**src/rtl/lowf_queue_ctrl_pkg.sv**
```systemverilog
// ----------------------------------------------------------------------------
// lowf_pkg
// Shared types and sizing for the low-frequency band sample queue controller.
//   DEPTH  : RAM word count (power of two)
//   ADDR_W : RAM address width, log2(DEPTH)
//   TAPS   : samples streamed per read burst (TAPS <= DEPTH-2)
//   DECIM  : decimation ratio, one accepted sample per DECIM pulses
//   SMPL_W : sample width
// ----------------------------------------------------------------------------
package lowf_pkg;

   localparam int DEPTH  = 1024;
   localparam int ADDR_W = 10;
   localparam int TAPS   = 1021;
   localparam int DECIM  = 2;
   localparam int SMPL_W = 16;

   typedef enum logic [1:0] {
      IDLE = 2'd0,
      FILL = 2'd1,
      WAIT = 2'd2,
      READ = 2'd3
   } lowf_state_t;

endpackage

```
**src/rtl/lowf_queue_ctrl_if.sv**
```systemverilog
// ----------------------------------------------------------------------------
// lowf_queue_ctrl_if
// Bundles the sample input, RAM port and FIR-side signals of the controller.
//   slave  : the controller (consumes wrt_smpl/new_smpl/rdata, drives the rest)
//   master : the surrounding parent / RAM / sample source
// Signals:
//   wrt_smpl, new_smpl      incoming sample strobe and data
//   we, waddr, wdata        RAM write port
//   raddr, rdata            RAM read port (rdata one cycle after raddr)
//   smpl_out, smpl_vld      burst sample stream to the FIR
//   sequencing, burst_done  burst in progress / last-sample pulse
//   full, overrun           sticky status flags
// ----------------------------------------------------------------------------
interface lowf_queue_ctrl_if;
   import lowf_pkg::*;

   logic              wrt_smpl;
   logic [SMPL_W-1:0] new_smpl;
   logic              we;
   logic [ADDR_W-1:0] waddr;
   logic [SMPL_W-1:0] wdata;
   logic [ADDR_W-1:0] raddr;
   logic [SMPL_W-1:0] rdata;
   logic [SMPL_W-1:0] smpl_out;
   logic              smpl_vld;
   logic              sequencing;
   logic              burst_done;
   logic              full;
   logic              overrun;

   modport slave (
      input  wrt_smpl, new_smpl, rdata,
      output we, waddr, wdata, raddr, smpl_out, smpl_vld,
             sequencing, burst_done, full, overrun
   );

   modport master (
      output wrt_smpl, new_smpl, rdata,
      input  we, waddr, wdata, raddr, smpl_out, smpl_vld,
             sequencing, burst_done, full, overrun
   );

endinterface

```
**src/rtl/lowf_queue_ctrl_rd_seq.sv**
```systemverilog
// ----------------------------------------------------------------------------
// lowf_rd_seq
// Read-burst address generator. A start pulse loads the oldest address; the
// next TAPS cycles present consecutive (wrapping) read addresses. Valid and
// done are delayed one cycle to line up with the registered RAM read data.
// Ports:
//   clk, rst        clock, synchronous active-high reset
//   start_i         launch a burst (must not be asserted while addresses issue)
//   oldest_i        first read address of the burst
//   raddr_o         RAM read address, holds its last value between bursts
//   smpl_vld_o      read data for the burst is on rdata this cycle
//   burst_done_o    pulse with the final smpl_vld_o of a burst
//   sequencing_o    address issue or final data still pending
//   last_addr_o     the final address of the burst is on raddr_o this cycle
// ----------------------------------------------------------------------------
module lowf_rd_seq
   import lowf_pkg::*;
(
   input  logic              clk,
   input  logic              rst,
   input  logic              start_i,
   input  logic [ADDR_W-1:0] oldest_i,
   output logic [ADDR_W-1:0] raddr_o,
   output logic              smpl_vld_o,
   output logic              burst_done_o,
   output logic              sequencing_o,
   output logic              last_addr_o
);

   localparam logic [ADDR_W-1:0] LAST_CNT = ADDR_W'(TAPS - 1);

   logic              active_q, active_d;
   logic [ADDR_W-1:0] raddr_q,  raddr_d;
   logic [ADDR_W-1:0] rcnt_q,   rcnt_d;   // addresses still to issue after this one
   logic              vld_q;
   logic              done_q;

   always_comb begin
      active_d = active_q;
      raddr_d  = raddr_q;
      rcnt_d   = rcnt_q;
      if (start_i) begin
         active_d = 1'b1;
         raddr_d  = oldest_i;
         rcnt_d   = LAST_CNT;
      end else if (active_q) begin
         if (rcnt_q == '0) begin
            active_d = 1'b0;
         end else begin
            raddr_d = raddr_q + ADDR_W'(1);
            rcnt_d  = rcnt_q - ADDR_W'(1);
         end
      end
   end

   always_ff @(posedge clk) begin
      if (rst) begin
         active_q <= 1'b0;
         raddr_q  <= '0;
         rcnt_q   <= '0;
         vld_q    <= 1'b0;
         done_q   <= 1'b0;
      end else begin
         active_q <= active_d;
         raddr_q  <= raddr_d;
         rcnt_q   <= rcnt_d;
         vld_q    <= active_q;
         done_q   <= active_q && (rcnt_q == '0);
      end
   end

   assign raddr_o      = raddr_q;
   assign smpl_vld_o   = vld_q;
   assign burst_done_o = done_q;
   assign sequencing_o = active_q | vld_q;
   assign last_addr_o  = active_q && (rcnt_q == '0);

endmodule

```
**src/rtl/lowf_queue_ctrl.sv**
```systemverilog
// ----------------------------------------------------------------------------
// lowf_queue_ctrl
// Sequencer for the low-band sample queue. Decimates wrt_smpl pulses, writes
// accepted samples into a circular RAM buffer and, once TAPS samples are held,
// streams the TAPS most recent samples (oldest first) after every accepted
// sample. An accepted sample arriving while a burst issues addresses is still
// written but only raises the sticky overrun flag.
// Ports:
//   clk  system clock
//   rst  synchronous active-high reset
//   bus  lowf_queue_ctrl_if.slave: sample input, RAM ports, FIR stream, flags
// ----------------------------------------------------------------------------
module lowf_queue_ctrl
   import lowf_pkg::*;
(
   input  logic                   clk,
   input  logic                   rst,
   lowf_queue_ctrl_if.slave       bus
);

   localparam int                PH_W   = (DECIM > 1) ? $clog2(DECIM) : 1;
   localparam logic [PH_W-1:0]   PH_ACC = PH_W'(DECIM - 1);
   localparam logic [ADDR_W-1:0] TAPS_C = ADDR_W'(TAPS);

   lowf_state_t       state_q, state_d;
   logic [PH_W-1:0]   phase_q, phase_d;
   logic [ADDR_W-1:0] new_ptr_q, new_ptr_d;
   logic [ADDR_W-1:0] cnt_q, cnt_d;
   logic              we_q;
   logic [ADDR_W-1:0] waddr_q;
   logic [SMPL_W-1:0] wdata_q;
   logic              overrun_q;

   logic              accept;
   logic              full;
   logic              start;
   logic              set_ovr;
   logic              rd_last;
   logic              smpl_vld;
   logic [ADDR_W-1:0] oldest;

   assign accept = bus.wrt_smpl && (phase_q == PH_ACC);
   assign full   = (cnt_q == TAPS_C);
   // new_ptr_q already points past the sample written this cycle, so this is
   // the address of the oldest of the TAPS held samples; wraps naturally.
   assign oldest = new_ptr_q - TAPS_C;

   // ---------------- write path / decimation ----------------
   always_comb begin
      phase_d   = phase_q;
      new_ptr_d = new_ptr_q;
      cnt_d     = cnt_q;
      if (bus.wrt_smpl) begin
         phase_d = accept ? '0 : phase_q + PH_W'(1);
      end
      if (accept) begin
         new_ptr_d = new_ptr_q + ADDR_W'(1);
         if (cnt_q != TAPS_C) begin
            cnt_d = cnt_q + ADDR_W'(1);
         end
      end
   end

   always_ff @(posedge clk) begin
      if (rst) begin
         phase_q   <= '0;
         new_ptr_q <= '0;
         cnt_q     <= '0;
         we_q      <= 1'b0;
         waddr_q   <= '0;
         wdata_q   <= '0;
         overrun_q <= 1'b0;
      end else begin
         phase_q   <= phase_d;
         new_ptr_q <= new_ptr_d;
         cnt_q     <= cnt_d;
         we_q      <= accept;
         if (accept) begin
            waddr_q <= new_ptr_q;
            wdata_q <= bus.new_smpl;
         end
         if (set_ovr) begin
            overrun_q <= 1'b1;
         end
      end
   end

   // ---------------- FSM: state register ----------------
   always_ff @(posedge clk) begin
      if (rst) begin
         state_q <= IDLE;
      end else begin
         state_q <= state_d;
      end
   end

   // ---------------- FSM: next state ----------------
   // Decisions are taken in the write cycle (we_q), when cnt_q already
   // reflects the new sample, so a burst's first address lands one cycle later.
   always_comb begin
      state_d = state_q;
      unique case (state_q)
         IDLE: if (we_q) state_d = full ? READ : FILL;
         FILL: if (we_q && full) state_d = READ;
         WAIT: if (we_q) state_d = READ;
         READ: if (rd_last) state_d = WAIT;
         default: state_d = IDLE;
      endcase
   end

   // ---------------- FSM: outputs ----------------
   always_comb begin
      start   = 1'b0;
      set_ovr = 1'b0;
      if (we_q) begin
         if (state_q == READ) begin
            set_ovr = 1'b1;
         end else if (full) begin
            start = 1'b1;
         end
      end
   end

   lowf_rd_seq u_rd_seq (
      .clk          (clk),
      .rst          (rst),
      .start_i      (start),
      .oldest_i     (oldest),
      .raddr_o      (bus.raddr),
      .smpl_vld_o   (smpl_vld),
      .burst_done_o (bus.burst_done),
      .sequencing_o (bus.sequencing),
      .last_addr_o  (rd_last)
   );

   assign bus.we       = we_q;
   assign bus.waddr    = waddr_q;
   assign bus.wdata    = wdata_q;
   assign bus.smpl_vld = smpl_vld;
   assign bus.smpl_out = smpl_vld ? bus.rdata : '0;
   assign bus.full     = full;
   assign bus.overrun  = overrun_q;

endmodule

```
**src/flat_wrapper.sv**
```systemverilog
// flat-port wrapper written by rule: the top's interface ports become plain ports
module lowf_queue_ctrl_flat import lowf_pkg::*;
  (clk, rst, bus_wrt_smpl, bus_new_smpl, bus_rdata, bus_we, bus_waddr, bus_wdata, bus_raddr, bus_smpl_out, bus_smpl_vld, bus_sequencing, bus_burst_done, bus_full, bus_overrun);
  lowf_queue_ctrl_if bus_i ();
  input  logic clk;
  input  logic rst;
  input wire logic [$bits(bus_i.wrt_smpl)-1:0] bus_wrt_smpl;
  input wire logic [$bits(bus_i.new_smpl)-1:0] bus_new_smpl;
  input wire logic [$bits(bus_i.rdata)-1:0] bus_rdata;
  output wire logic [$bits(bus_i.we)-1:0] bus_we;
  output wire logic [$bits(bus_i.waddr)-1:0] bus_waddr;
  output wire logic [$bits(bus_i.wdata)-1:0] bus_wdata;
  output wire logic [$bits(bus_i.raddr)-1:0] bus_raddr;
  output wire logic [$bits(bus_i.smpl_out)-1:0] bus_smpl_out;
  output wire logic [$bits(bus_i.smpl_vld)-1:0] bus_smpl_vld;
  output wire logic [$bits(bus_i.sequencing)-1:0] bus_sequencing;
  output wire logic [$bits(bus_i.burst_done)-1:0] bus_burst_done;
  output wire logic [$bits(bus_i.full)-1:0] bus_full;
  output wire logic [$bits(bus_i.overrun)-1:0] bus_overrun;
  assign bus_i.wrt_smpl = bus_wrt_smpl;
  assign bus_i.new_smpl = bus_new_smpl;
  assign bus_i.rdata = bus_rdata;
  assign bus_we = bus_i.we;
  assign bus_waddr = bus_i.waddr;
  assign bus_wdata = bus_i.wdata;
  assign bus_raddr = bus_i.raddr;
  assign bus_smpl_out = bus_i.smpl_out;
  assign bus_smpl_vld = bus_i.smpl_vld;
  assign bus_sequencing = bus_i.sequencing;
  assign bus_burst_done = bus_i.burst_done;
  assign bus_full = bus_i.full;
  assign bus_overrun = bus_i.overrun;
  lowf_queue_ctrl u_core (.clk(clk), .rst(rst), .bus(bus_i));
endmodule
```
**config.mk**
```make
export PLATFORM = ihp-sg13g2
export DESIGN_NAME = lowf_queue_ctrl_flat
export DESIGN_NICKNAME = d
export VERILOG_FILES = /design/src/rtl/lowf_queue_ctrl_pkg.sv /design/src/rtl/lowf_queue_ctrl_if.sv /design/src/rtl/lowf_queue_ctrl_rd_seq.sv /design/src/rtl/lowf_queue_ctrl.sv /design/src/flat_wrapper.sv
export SDC_FILE = /design/constraint.sdc
export NUM_CORES = 1
export LEC_CHECK = 0
export BUFFER_PORTS_ARGS = -buffer_cell sg13g2_buf_4
export CAP_MARGIN = 0
export CORE_MARGIN = 24
export CORE_UTILIZATION = 55
export DETAILED_ROUTE_END_ITERATION = 8
export PLACE_DENSITY = 0.8
export SETUP_SLACK_MARGIN = 0.4
export SYNTH_ARGS = -nofsm -noshare
export SYNTH_HDL_FRONTEND = slang
export SYNTH_HIERARCHICAL = 1
export SYNTH_SLANG_ARGS = --single-unit
```
**constraint.sdc**
```tcl
create_clock -name clk -period 2.1 [get_ports clk]
set_clock_uncertainty 0.1 [all_clocks]
set_input_delay 0.525 -clock clk [delete_from_list [all_inputs] [get_ports clk]]
set_output_delay 0.525 -clock clk [all_outputs]
set_load 0.005 [all_outputs]
```
Word level (Yosys, flattened, before mapping):

Index checks and enable logic that the tools add are counted.

* bits in registers: 74
* output and inout bits: 58
* input bits: 35
* logic and storage cells: 65

* add/subtract/negate cells: 6
* multiplexer cells: 22
* reduce and logical (&&, ||, !) cells: 11
* equality and inequality tests: 10
* bitwise gates (word level): 2

Operators with widths (number)
* $mux 10: 6
* $add 10x1->10 const B: 3
* $mux 16: 1
* $eq 10x10->1 const B: 1
* $logic_not 10->1: 1
* $mux 2: 5
* $ne 10x10->1 const B: 1
* $ne 2x1->1 const B: 5
* $sub 10x1->10 const B: 1
* $sub 10x10->10 const B: 1
* $mux 1: 9
* $pmux 2 s4: 1
* $reduce_and 2->1: 3
* $eq 2x2->1 const B: 2
* $reduce_and 4->1: 1
* $logic_and 1x1->1: 3
* $eq 2x1->1 const B: 1
* $logic_not 2->1: 1
* $reduce_bool 2->1: 1
* $reduce_or 2->1: 1
* $add 1x1->1 const B: 1
* $not 1->1: 1
* $or 1x1->1: 1

Logic depth before layout (Yosys ltp):

Gate-level depths: netlist of the first run.

* depth after elaboration: 6
* mapped depth: 10
* depth with buffers taken out: 8

Cells and area by module:

Netlist of the first run, hierarchy kept.

Modules (own cells, without submodules)
* lowf_queue_ctrl: times used 1, seq. area each 2498.4 µm², cells each 287, area each 4677.5 µm²
* lowf_rd_seq: times used 1, seq. area each 1126.7 µm², cells each 163, area each 2603.7 µm²

Least setup slack after synthesis of the first run:

OpenSTA, ideal clock, no wires.

* kind: reg2reg
* from: reg u_core.cnt_q[5]
* to: reg u_core.u_rd_seq.rcnt_q[6]
* stages on the path, launching flop included: 10
* required time: 1.871 ns
* slack: 0.574 ns
* clock period less this slack: 1.526 ns
* arrival: 1.296 ns
* path buffers: 2
* setup time: 0.129 ns
* cell sequence: dfrbpq_1 > nand4_1 > or4_1 > inv_2 > and3_1 > buf_1 > buf_1 > or2_1 > a21oi_1 > nor3_1

* longest elaborated chain between the ends: 6
* elaborated cells on any way between the ends: 8
* classes of those cells: eq/ne: 2; mux: 4; reduce/logical: 2

Ends and longest elaborated chain
* from (decl): line lowf_queue_ctrl.sv:28 `logic [ADDR_W-1:0] cnt_q, cnt_d;`
* from (signal assigned): line lowf_queue_ctrl.sv:76 `cnt_q <= cnt_d;`
* $eq 10x10->1 (*): line lowf_queue_ctrl.sv:43 `assign full = (cnt_q == TAPS_C);`
* net bus_full: line flat_wrapper.sv:18 `output wire logic [$bits(bus_i.full)-1:0] bus_full;`
* $mux 1 (*): line lowf_queue_ctrl.sv:118 `end else if (full) begin`
* $mux 1 (*): line lowf_queue_ctrl.sv:116 `if (state_q == READ) begin`
* $mux 1 (*): line lowf_queue_ctrl.sv:115 `if (we_q) begin`
* net u_core.start: line lowf_queue_ctrl.sv:36 `logic start;`
* $ne 2x1->1 (no source line) or $reduce_bool 2->1 (tied branches)
* $reduce_and 2->1 (no source line)
* to (signal assigned): line lowf_queue_ctrl_rd_seq.sv:66 `rcnt_q <= rcnt_d;`
* to (decl): line lowf_queue_ctrl_rd_seq.sv:34 `logic [ADDR_W-1:0] rcnt_q, rcnt_d;`

Mark *: on every way through the listed nets, which the timed path passes. The rest lies on a longest branch.
A chain may end at the register's enable or synchronous reset.

Worst setup path after layout of the first run:

* from: reg u_core.cnt_q[5]
* to: out bus_full

* longest elaborated chain between the ends: 1

Ends and longest elaborated chain (line)
* $eq 10x10->1: lowf_queue_ctrl.sv:43
* to (decl): flat_wrapper.sv:18

No other way between the ends.

==> flow_summary.yaml, run 1 <==
clocking:
  htreeDepth: 4
  cts-root-buf: "buf_4"
  clock-sinks: 74
  numCtsBuffers: 17
  clock_latency_ns: 0.33
  cts_hold_buf: 0
  clockBufferDepth: 2
  cts_tree: "built"
  clk_pin_slew_ns: 0.03
drt:
  via_count: 3736
  drc: 0
  wl_metal2_um: 7443
  antenna_left: 0
  route.metal4.wl_um: 521
  firstDrtPassIters: 4
  routed.top_layer: "Metal4"
  drt_iter0_drc: 267
  drt-wirelength-per-cell_um: 22.42
  metal3WireLength_um: 6786
  via_per_inst: 5.678
  drt-total-wl_um: 14750
worst_setup_path:
  crit_arrival_ns: 1.10
  required_ns: 1.47
  ff2ff_setup_slack_ns: 0.53
  r2r-start: "u_core/cnt_q[5]$_SDFFE_PP0P_"
  start_kind: "flop"
  crit_fanout: 5
  cp-startpoint: "u_core/cnt_q[5]$_SDFFE_PP0P_"
  crit_path_end_kind: "output port"
  path_class: "flop to output port"
timing:
  rsz0062_at_grt: "yes"
  max_freq_ghz: 0.5803
  finalWorstPathRequiredPeriod_ns: 1.723
  fin_tns_setup_ns: 0
  setup_viol: 0
  hold_slack_ns: 0.1937
  slew_viol_final: 0
  hold_viol_final: 0
  fin_crit_sh_pct: 82.06
  tightest_slew_ns: 0.3094
  slew_headroom_pct: 87.66
  drv_fanout: 1
place:
  gp_congestion: 0.6146
  place_hpwl_um: 11730
  numPortBuffers: 92
  postPlaceCellArea_sq_um: 9172
floorplan:
  die_y_um: 163.1
  io_pins: 93
  rows: 29
  dieArea_sq_um: 26590
  core-area_sq_um: 12580
  initial_core_util_pct: 57.90
  dieWidth_um: 163.1
  num_tap_cells: 0
global_routing:
  grt_antenna_before_repair: 0
  grt_first_pass_wirelength_um: 23410
  grt.overflow.total: 0
  grt_pass1_vias: 3701
  grt_use_total_pct: 7.732
  grt_max_degree: 17
logic_synthesis:
  avgSynthCellArea_sq_um: 16.18
  synth_top_area_cell: "dfrbpq_1"
  netlist_instances: 450
  syn_area_sq_um: 7281
  yosys-top-cells-area: "dfrbpq_1, a21oi_1, nand2_1"
  yosysWarnings: 5
  synth.top_cell.area_share_pct: 49.79
  synth_seq_area_share_pct: 49.79
  synth_cell_types: 34
  ys_ff_latch: 74
cells_and_area:
  nNetsFinal: 689
  syn2layout_area_growth_pct: 32.79
  design_area_sq_um: 9669
  num-fill-cells: 544
  fin_util_pct: 76.89
  diodes: 0
  drive_gt1_share_pct: 20.52
power_and_ir_drop:
  ir_drop_mv: 5.425
  p_leak_nw: 247.0
  p_clk_share_pct: 31.7
  pwr-share-comb_pct: 4.3
  p_int_mw: 2.576
  p_sw_mw: 0.4600
  powerDensity_nw_per_um2: 314.1
  power.share.switching_pct: 15.15
  seqPwrFrac_pct: 64.0
outcome:
  violations: "max-fanout violations"
  status: "finished with violations"
job:
  cap_violations: 0
worst_hold_path:
  hp-class: "flop to flop"
  min_from: "u_core/bus.overrun$_SDFFE_PP0P_"
per-stage QoR:
| step | std cells | power, mW | worst slack [ns] |
|---|---|---|---|
| after floorplan | 522 | 2.025 | 0.5744 |
| after global placement | 629 | 2.086 | 0.4213 |
| after detailed placement | 629 | 2.091 | 0.3338 |
| after CTS | 656 | 3.055 | 0.3747 |
| after global routing | 658 | 3.136 | 0.2957 |
| final | 658 | 3.037 | 0.3767 |
registers in the layout, indices dropped and copies added (netlist names):
register / flops
u_core/u_rd_seq/raddr_o: 10
u_core/bus.waddr: 10
u_core/new_ptr_q: 10
u_core/u_rd_seq/rcnt_q: 10
u_core/state_q: 2
u_core/u_rd_seq/active_q: 1
u_core/phase_q: 1
u_core/bus.we: 1
u_core/u_rd_seq/burst_done_o: 1
u_core/bus.wdata: 16
u_core/bus.overrun: 1
u_core/u_rd_seq/smpl_vld_o: 1
u_core/cnt_q: 10
cell families after synthesis:
group,after synthesis,share of synthesized area [%]
compound gates,75,9.419
xor+xnor,14,2.791
buf+inv,44,5.059
flops,74,49.79
mux,10,2.492
other cells,2,0.1994
simple gates,231,30.25
metal layers:
metal	vias up	track usage (%)
Metal1	1944	-
Metal2	1697	19.40
Metal3	95	12.31
Metal4	0	0
Metal5	-	0
power by group through the flow:
stage          registers, mW  logic [mW]  clock network [mW]
2_1_floorplan           1.96      0.0656                   0
3_3_place_gp            1.96       0.126                   0
3_5_place_dp            1.96       0.129                   0
4_1_cts                 1.94       0.129               0.984
5_1_grt                 1.94       0.147                1.05
6_report                1.94       0.131               0.963
repair_timing:
action,CTS,global route
setup endpoints to repair,17,10
pin swaps,3,2
setup buffers,4,2
resized for setup,2,8
gates cloned,0,0
worst paths after layout:
kind / end / cells after the start
setup / recovery: bus_full / 4
hold / removal: u_core/bus.overrun$_SDFFE_PP0P_ / 2
setup reg to reg: u_core/u_rd_seq/raddr_o[1]$_SDFFE_PP0P_ / 9
hold reg to reg: u_core/bus.overrun$_SDFFE_PP0P_ / 2
Yosys cell counts, drive strengths merged:
cell type and n:
nand2 60, buf 27, nand2b 3, nor2b 8
and4 14, nand3b 2, xor2 7, tiehi 2
nor4 10, nor3 21, inv 17, nand4 8
or3 10, and2 20, mux2 10, nor2 41
and3 6, dfrbpq 74, or2 13, a21oi 56
o21ai 18, nand3 13, a221oi 1, or4 2
xnor2 7
worst max-delay path, stage by stage, from the launching register on:
cell      delay [ns]
dfrbpq_2        0.20
nand4_1         0.15
or4_1           0.27
inv_2           0.06
buf_8           0.08
layout by cell type, fill, tap and decap left out, drive strengths merged, types with 8 or more instances in the layout:
cell type,n
nor4,10
and4,14
nor2b,8
nand4,8
inv,23
dfrbpq,74
or2,13
nor3,21
o21ai,18
buf,157
mux2,10
and2,20
tiehi,74
a21oi,56
or3,10
nor2,41
nand2,60
nand3,13
layout make-up:
class                           instances  area (sq um)  share of cell area, %
Multi-Input combinational cell        330          3273                  33.85
Sequential cell                        74          3634                  37.59
Clock inverter                          6         32.66                 0.3378
Clock buffer                           17         391.9                  4.053
Timing Repair Buffer                  140          1706                  17.64
Tie cell                               74         537.1                  5.555
Inverter                               17         94.35                 0.9758
Power figures use the tool's default switching activity.
==> run 2: changes to the inputs <==
- clock period: 2.1 -> 1.6 ns (I/O delays scaled with it)
==> run 2 against run 1 <==
- the flow still finishes with violations (max-fanout violations)
- combinational power is 40% higher
- wire length is 14% higher
- non-clock buffer count is 32 higher
- cell area is 8.1% higher
- critical path depth stayed put
- register-to-register slack worse by 0.46 ns
- sequential power is 31% higher
- total power is 35% higher
- final cell count is 6.2% higher
- worst hold slack worse by 0.054 ns
- critical path type unchanged
- largest power group unchanged
- highest routed layer is now Metal5
==> flow_summary.yaml, run 2 (same netlist as run 1, synthesis figures left out) <==
outcome:
  status: "finished with violations"
  violations: "max-fanout violations"
worst_setup_path:
  worst-path-buf-inv: 2
  path_cells: "nand3_1 > or4_1 > inv_2 > buf_8"
  crit_path_end_kind: "output port"
  critPathTopFamily: "simple AND/OR/NAND/NOR gates"
  required_ns: 1.10
  ff2ff_setup_slack_ns: 0.07
  cpPeakStageDelay_ns: 0.25
  rr_worst_depth: 9
  crit_arrival_ns: 1.04
  crit_fanout: 6
  r2r-start: "u_core/cnt_q[0]$_SDFFE_PP0P_"
  start_kind: "flop"
  cp_slowest_cell: "or4_1"
  regToRegEndpoint: "u_core/u_rd_seq/raddr_o[5]$_SDFFE_PP0P_"
  path_class: "flop to output port"
cells_and_area:
  final_common_cell: "buf_4"
  regArea_sq_um: 3671
  final_cell_mix: "buf_4, tiehi, buf_1"
  nNetsFinal: 721
  num-fill-cells: 451
  diodes: 0
  fin_util_pct: 83.10
  syn2layout_area_growth_pct: 43.53
  drive_gt1_share_pct: 29.04
  largest_reg_flops: 16
  multi_input_area_sq_um: 3386
floorplan:
  rows: 29
  die_y_um: 163.1
  dieWidth_um: 163.1
  io_pins: 93
  num_tap_cells: 0
  core-area_sq_um: 12580
  dieArea_sq_um: 26590
  initial_core_util_pct: 57.90
worst_hold_path:
  hp-class: "input port to flop"
  hold_end: "u_core/bus.wdata[15]$_SDFFE_PP0P_"
  min_path_cells: 3
  min_from: "bus_new_smpl[15]"
timing:
  slew_headroom_pct: 87.40
  setup_viol: 0
  fin_tns_setup_ns: 0
  fin_crit_sh_pct: 96.07
  drv_fanout: 1
  finalWorstPathRequiredPeriod_ns: 1.537
  hold_viol_final: 0
  hold_slack_ns: 0.1393
  max_freq_ghz: 0.6506
  rsz0062_at_grt: "yes"
  slew_viol_final: 0
  tightest_slew_ns: 0.3159
drt:
  firstDrtPassIters: 5
  drt_iter0_drc: 331
  drt-total-wl_um: 16800
  antenna_left: 0
  via_count: 3975
  via_per_inst: 5.687
  drt-wirelength-per-cell_um: 24.03
  drc: 0
place:
  numPortBuffers: 92
  place_hpwl_um: 12040
  gp_congestion: 0.6091
clocking:
  cts-root-buf: "buf_4"
  clock-sinks: 74
  clock_latency_ns: 0.33
  cts_hold_buf: 0
  clockBufferDepth: 2
  clk_pin_slew_ns: 0.03
  cts_tree: "built"
  htreeDepth: 4
  numCtsBuffers: 17
global_routing:
  grt_max_degree: 17
  grt_use_total_pct: 8.088
  grt_first_pass_wirelength_um: 24630
  grt_pass1_vias: 3924
  grt_antenna_before_repair: 0
  grt.overflow.total: 0
power_and_ir_drop:
  seqPwrFrac_pct: 62.3
  ir_drop_mv: 4.325
  p_sw_mw: 0.6420
  pwr-share-comb_pct: 4.5
  p_clk_share_pct: 33.2
  p_leak_nw: 224.8
  p_int_mw: 3.452
  power.share.switching_pct: 15.68
  powerDensity_nw_per_um2: 391.8
job:
  cap_violations: 0
## run 2: changes by cell type in the layout (fill, tap and decap cells not counted), moves of 3 or more
cell	previous run	this run
and2_2	0	3
a21oi_2	0	9
and2_1	20	17
nor2_1	41	38
nor2_2	0	3
a21oi_1	56	47
buf_4	93	87
dfrbpq_1	69	49
buf_2	3	11
buf_1	44	61
buf_8	17	39
dfrbpq_2	5	25
## run 2: timing repair
action                                  CTS  global route
setup buffers                            15            21
hold endpoints to repair                  0             0
pin swaps                                15            20
endpoints found under the setup margin   56            81
resized for setup                        39            50
## run 2: worst register-to-register path, stage by stage, from the launching register on
cell and delay (ns):
dfrbpq_2 0.21, nand3_1 0.12, or4_1 0.25, inv_2 0.05, buf_1 0.07, and3_2 0.20, inv_4 0.08, buf_1 0.09
and4_1 0.09, nor4_2 0.13
## run 2: layer usage
| metal | wire length (um) | up-vias | global-route usage (%) |
|---|---|---|---|
| Metal5 | 24 | - | 0 |
| Metal4 | 894 | 4 | 0.1027 |
| Metal3 | 7459 | 156 | 12.82 |
| Metal2 | 8417 | 1806 | 20.27 |
| Metal1 | - | 2009 | - |
## run 2: how the worst max path moves through the flow
stage,cells past startpoint,slack [ns],startpoint,end
final,4,0.06,u_core/cnt_q[0]$_SDFFE_PP0P_,bus_full
after global routing,9,-0.04,u_core/cnt_q[0]$_SDFFE_PP0P_,u_core/u_rd_seq/raddr_o[7]$_SDFFE_PP0P_
after CTS,4,0.05,u_core/cnt_q[7]$_SDFFE_PP0P_,bus_full
after detailed placement,8,0.06,u_core/cnt_q[1]$_SDFFE_PP0P_,u_core/u_rd_seq/raddr_o[6]$_SDFFE_PP0P_
after global placement,8,0.11,u_core/cnt_q[4]$_SDFFE_PP0P_,u_core/u_rd_seq/raddr_o[3]$_SDFFE_PP0P_
after floorplan,8,0.26,u_core/cnt_q[4]$_SDFFE_PP0P_,u_core/u_rd_seq/raddr_o[9]$_SDFFE_PP0P_
## run 2: area by class of cell
cell class              count  share of cell area [%]
clock inverters             6                  0.3125
multi-input cells         330                   32.40
tie cells                  74                   5.139
repair buffers            172                   21.70
flip-flops and latches     74                   35.12
clock buffers              26                   4.375
inverters                  17                  0.9549
## run 2: per-stage QoR
step           instance area (sq um)  setup WS [ns]  power (mW)  instances
2_1_floorplan                   7913         0.2625       2.659        522
3_3_place_gp                    9233         0.1086       2.742        631
3_5_place_dp                    9233        0.05599       2.747        631
4_1_cts                        10060        0.04873       4.096        678
5_1_grt                        10450       -0.03749       4.220        699
6_report                       10450        0.06295       4.094        699
## run 2: power by group through the flow
stage / Combinational (mW) / Sequential [mW] / Clock [mW]
after floorplan: 0.0863 / 2.57 / 0
after global placement: 0.168 / 2.57 / 0
after detailed placement: 0.171 / 2.58 / 0
after CTS: 0.173 / 2.55 / 1.37
after global routing: 0.203 / 2.55 / 1.46
final: 0.183 / 2.55 / 1.36
==> run 3: changes to the inputs <==
- CELL_PAD_IN_SITES_DETAIL_PLACEMENT: default -> 1
- CELL_PAD_IN_SITES_GLOBAL_PLACEMENT: default -> 1
- CORE_UTILIZATION: 55 -> 39
- PLACE_DENSITY: 0.8 -> 0.76
- clock period: 1.6 -> 1.3 ns (I/O delays scaled with it)
==> run 3 against run 2 <==
- the flow finishes with violations (max-fanout violations, negative setup slack)
- combinational power up 140%
- cell area rose by 23%
- critical path depth rose by 6
- highest routed layer unchanged
==> flow_summary.yaml, run 3 (same netlist as run 1, synthesis figures left out) <==
outcome:
  status: "finished with violations"
  violations: "max-fanout violations, negative setup slack"
place:
  place_hpwl_um: 14120
  numPortBuffers: 92
  gp_congestion: 0.4975
drt:
  route.metal4.wl_um: 1080
  antenna_left: 0
  drt-total-wl_um: 25420
  via_count: 4615
  via_per_inst: 5.842
  drt-wirelength-per-cell_um: 32.18
  drt_iter0_drc: 285
  wl_metal2_um: 15380
  routed.top_layer: "Metal5"
  metal3WireLength_um: 8935
  drc: 0
  firstDrtPassIters: 4
timing:
  drv_fanout: 1
  worst_slack_ns: -0.2593
  tightest_slew_ns: 0.2572
  rsz0062_at_grt: "yes"
  hold_viol_final: 0
  max_freq_ghz: 0.6413
  fin_tns_setup_ns: -4.121
  slew_viol_final: 0
  finalWorstPathRequiredPeriod_ns: 1.559
  fin_crit_sh_pct: 119.9
  slew_headroom_pct: 89.74
  setup_viol: 22
  hold_slack_ns: 0.04710
clocking:
  clk_pin_slew_ns: 0.04
  numCtsBuffers: 17
  cts_tree: "built"
  clock_latency_ns: 0.34
  clock-sinks: 74
  cts_hold_buf: 0
  cts-root-buf: "buf_4"
  clockBufferDepth: 2
  htreeDepth: 4
floorplan:
  initial_core_util_pct: 40.37
  rows: 35
  dieArea_sq_um: 34090
  core-area_sq_um: 18040
  dieWidth_um: 184.6
  die_y_um: 184.6
  num_tap_cells: 0
  io_pins: 93
power_and_ir_drop:
  powerDensity_nw_per_um2: 417.5
  power.share.switching_pct: 17.85
  p_clk_share_pct: 32.8
  ir_drop_mv: 4.684
  seqPwrFrac_pct: 58.9
  p_leak_nw: 372.8
  p_sw_mw: 0.9566
  p_int_mw: 4.401
  pwr-share-comb_pct: 8.3
  power.total_mw: 5.358
global_routing:
  grt_pass1_vias: 4551
  grt.overflow.total: 0
  grt_use_total_pct: 8.469
  grt_first_pass_wirelength_um: 32580
  grt_max_degree: 17
  grt_antenna_before_repair: 0
worst_setup_path:
  required_ns: 1.41
  path_class: "flop to flop"
  crit_fanout: 7
  crit_path_end_kind: "flop"
  start_kind: "flop"
  crit_arrival_ns: 1.66
cells_and_area:
  largest_reg_flops: 16
  final_common_cell: "buf_1"
  fin_util_pct: 71.16
  final_cell_mix: "buf_1, buf_8, tiehi"
  diodes: 0
  syn2layout_area_growth_pct: 76.25
  nNetsFinal: 812
  drive_gt1_share_pct: 46.84
job:
  cap_violations: 0
worst_hold_path:
  hp-class: "input port to flop"
run 3: path summary, 6_finish.rpt:
check,start,end,slack [ns],cells after the start
worst max-delay path,u_core/cnt_q[6]$_SDFFE_PP0P_,u_core/u_rd_seq/rcnt_q[2]$_SDFFE_PP0P_,-0.26,10
worst min-delay path,bus_new_smpl[0],u_core/bus.wdata[0]$_SDFFE_PP0P_,0.05,3
worst max register to register,u_core/cnt_q[6]$_SDFFE_PP0P_,u_core/u_rd_seq/rcnt_q[2]$_SDFFE_PP0P_,-0.26,10
worst min register to register,u_core/bus.wdata[1]$_SDFFE_PP0P_,u_core/bus.wdata[1]$_SDFFE_PP0P_,0.21,2
run 3: what timing repair did:
item | CTS | global route
setup buffers | 63 | 35
gates resized for setup | 246 | 73
pin swaps | 42 | 45
endpoints found under the setup margin | 127 | 129
run 3: area by class of cell:
class | count | area, sq um
fill | 1087 | 5202
sequential | 74 | 3727
clock buffer | 26 | 457.2
timing repair buffer | 263 | 4128
tie | 74 | 537.1
clock inverter | 6 | 32.66
inverter | 17 | 99.79
multi-input combinational | 330 | 3852
run 3: power groups by stage:
stage	combinational [mW]	sequential, mW	clock (mW)
finish	0.445	3.15	1.76
global route	0.472	3.15	1.89
CTS	0.344	3.15	1.73
detailed placement	0.234	3.17	0
global placement	0.228	3.17	0
floorplan	0.133	3.17	0
run 3: metal layers:
layer / up-vias / track usage, %
Metal1: 2201 / -
Metal2: 2252 / 24.23
Metal3: 158 / 11.05
Metal4: 4 / 0.1590
Metal5: - / 0
run 3: critical path: stages (launching register included):
cell      delay, ns
dfrbpq_2       0.19
nand4_1        0.17
or4_1          0.22
inv_2          0.04
buf_1          0.06
and3_2         0.21
buf_2          0.11
buf_8          0.08
buf_1          0.08
a221oi_1       0.05
nor2_1         0.10
run 3: through the flow:
| stage | setup WS [ns] | cell area, sq um | instances |
|---|---|---|---|
| floorplan | -0.03708 | 8098 | 522 |
| global placement | -0.06453 | 9582 | 660 |
| detailed placement | -0.1222 | 9582 | 660 |
| CTS | -0.2116 | 12050 | 755 |
| global route | -0.3552 | 12830 | 790 |
| finish | -0.2593 | 12830 | 790 |
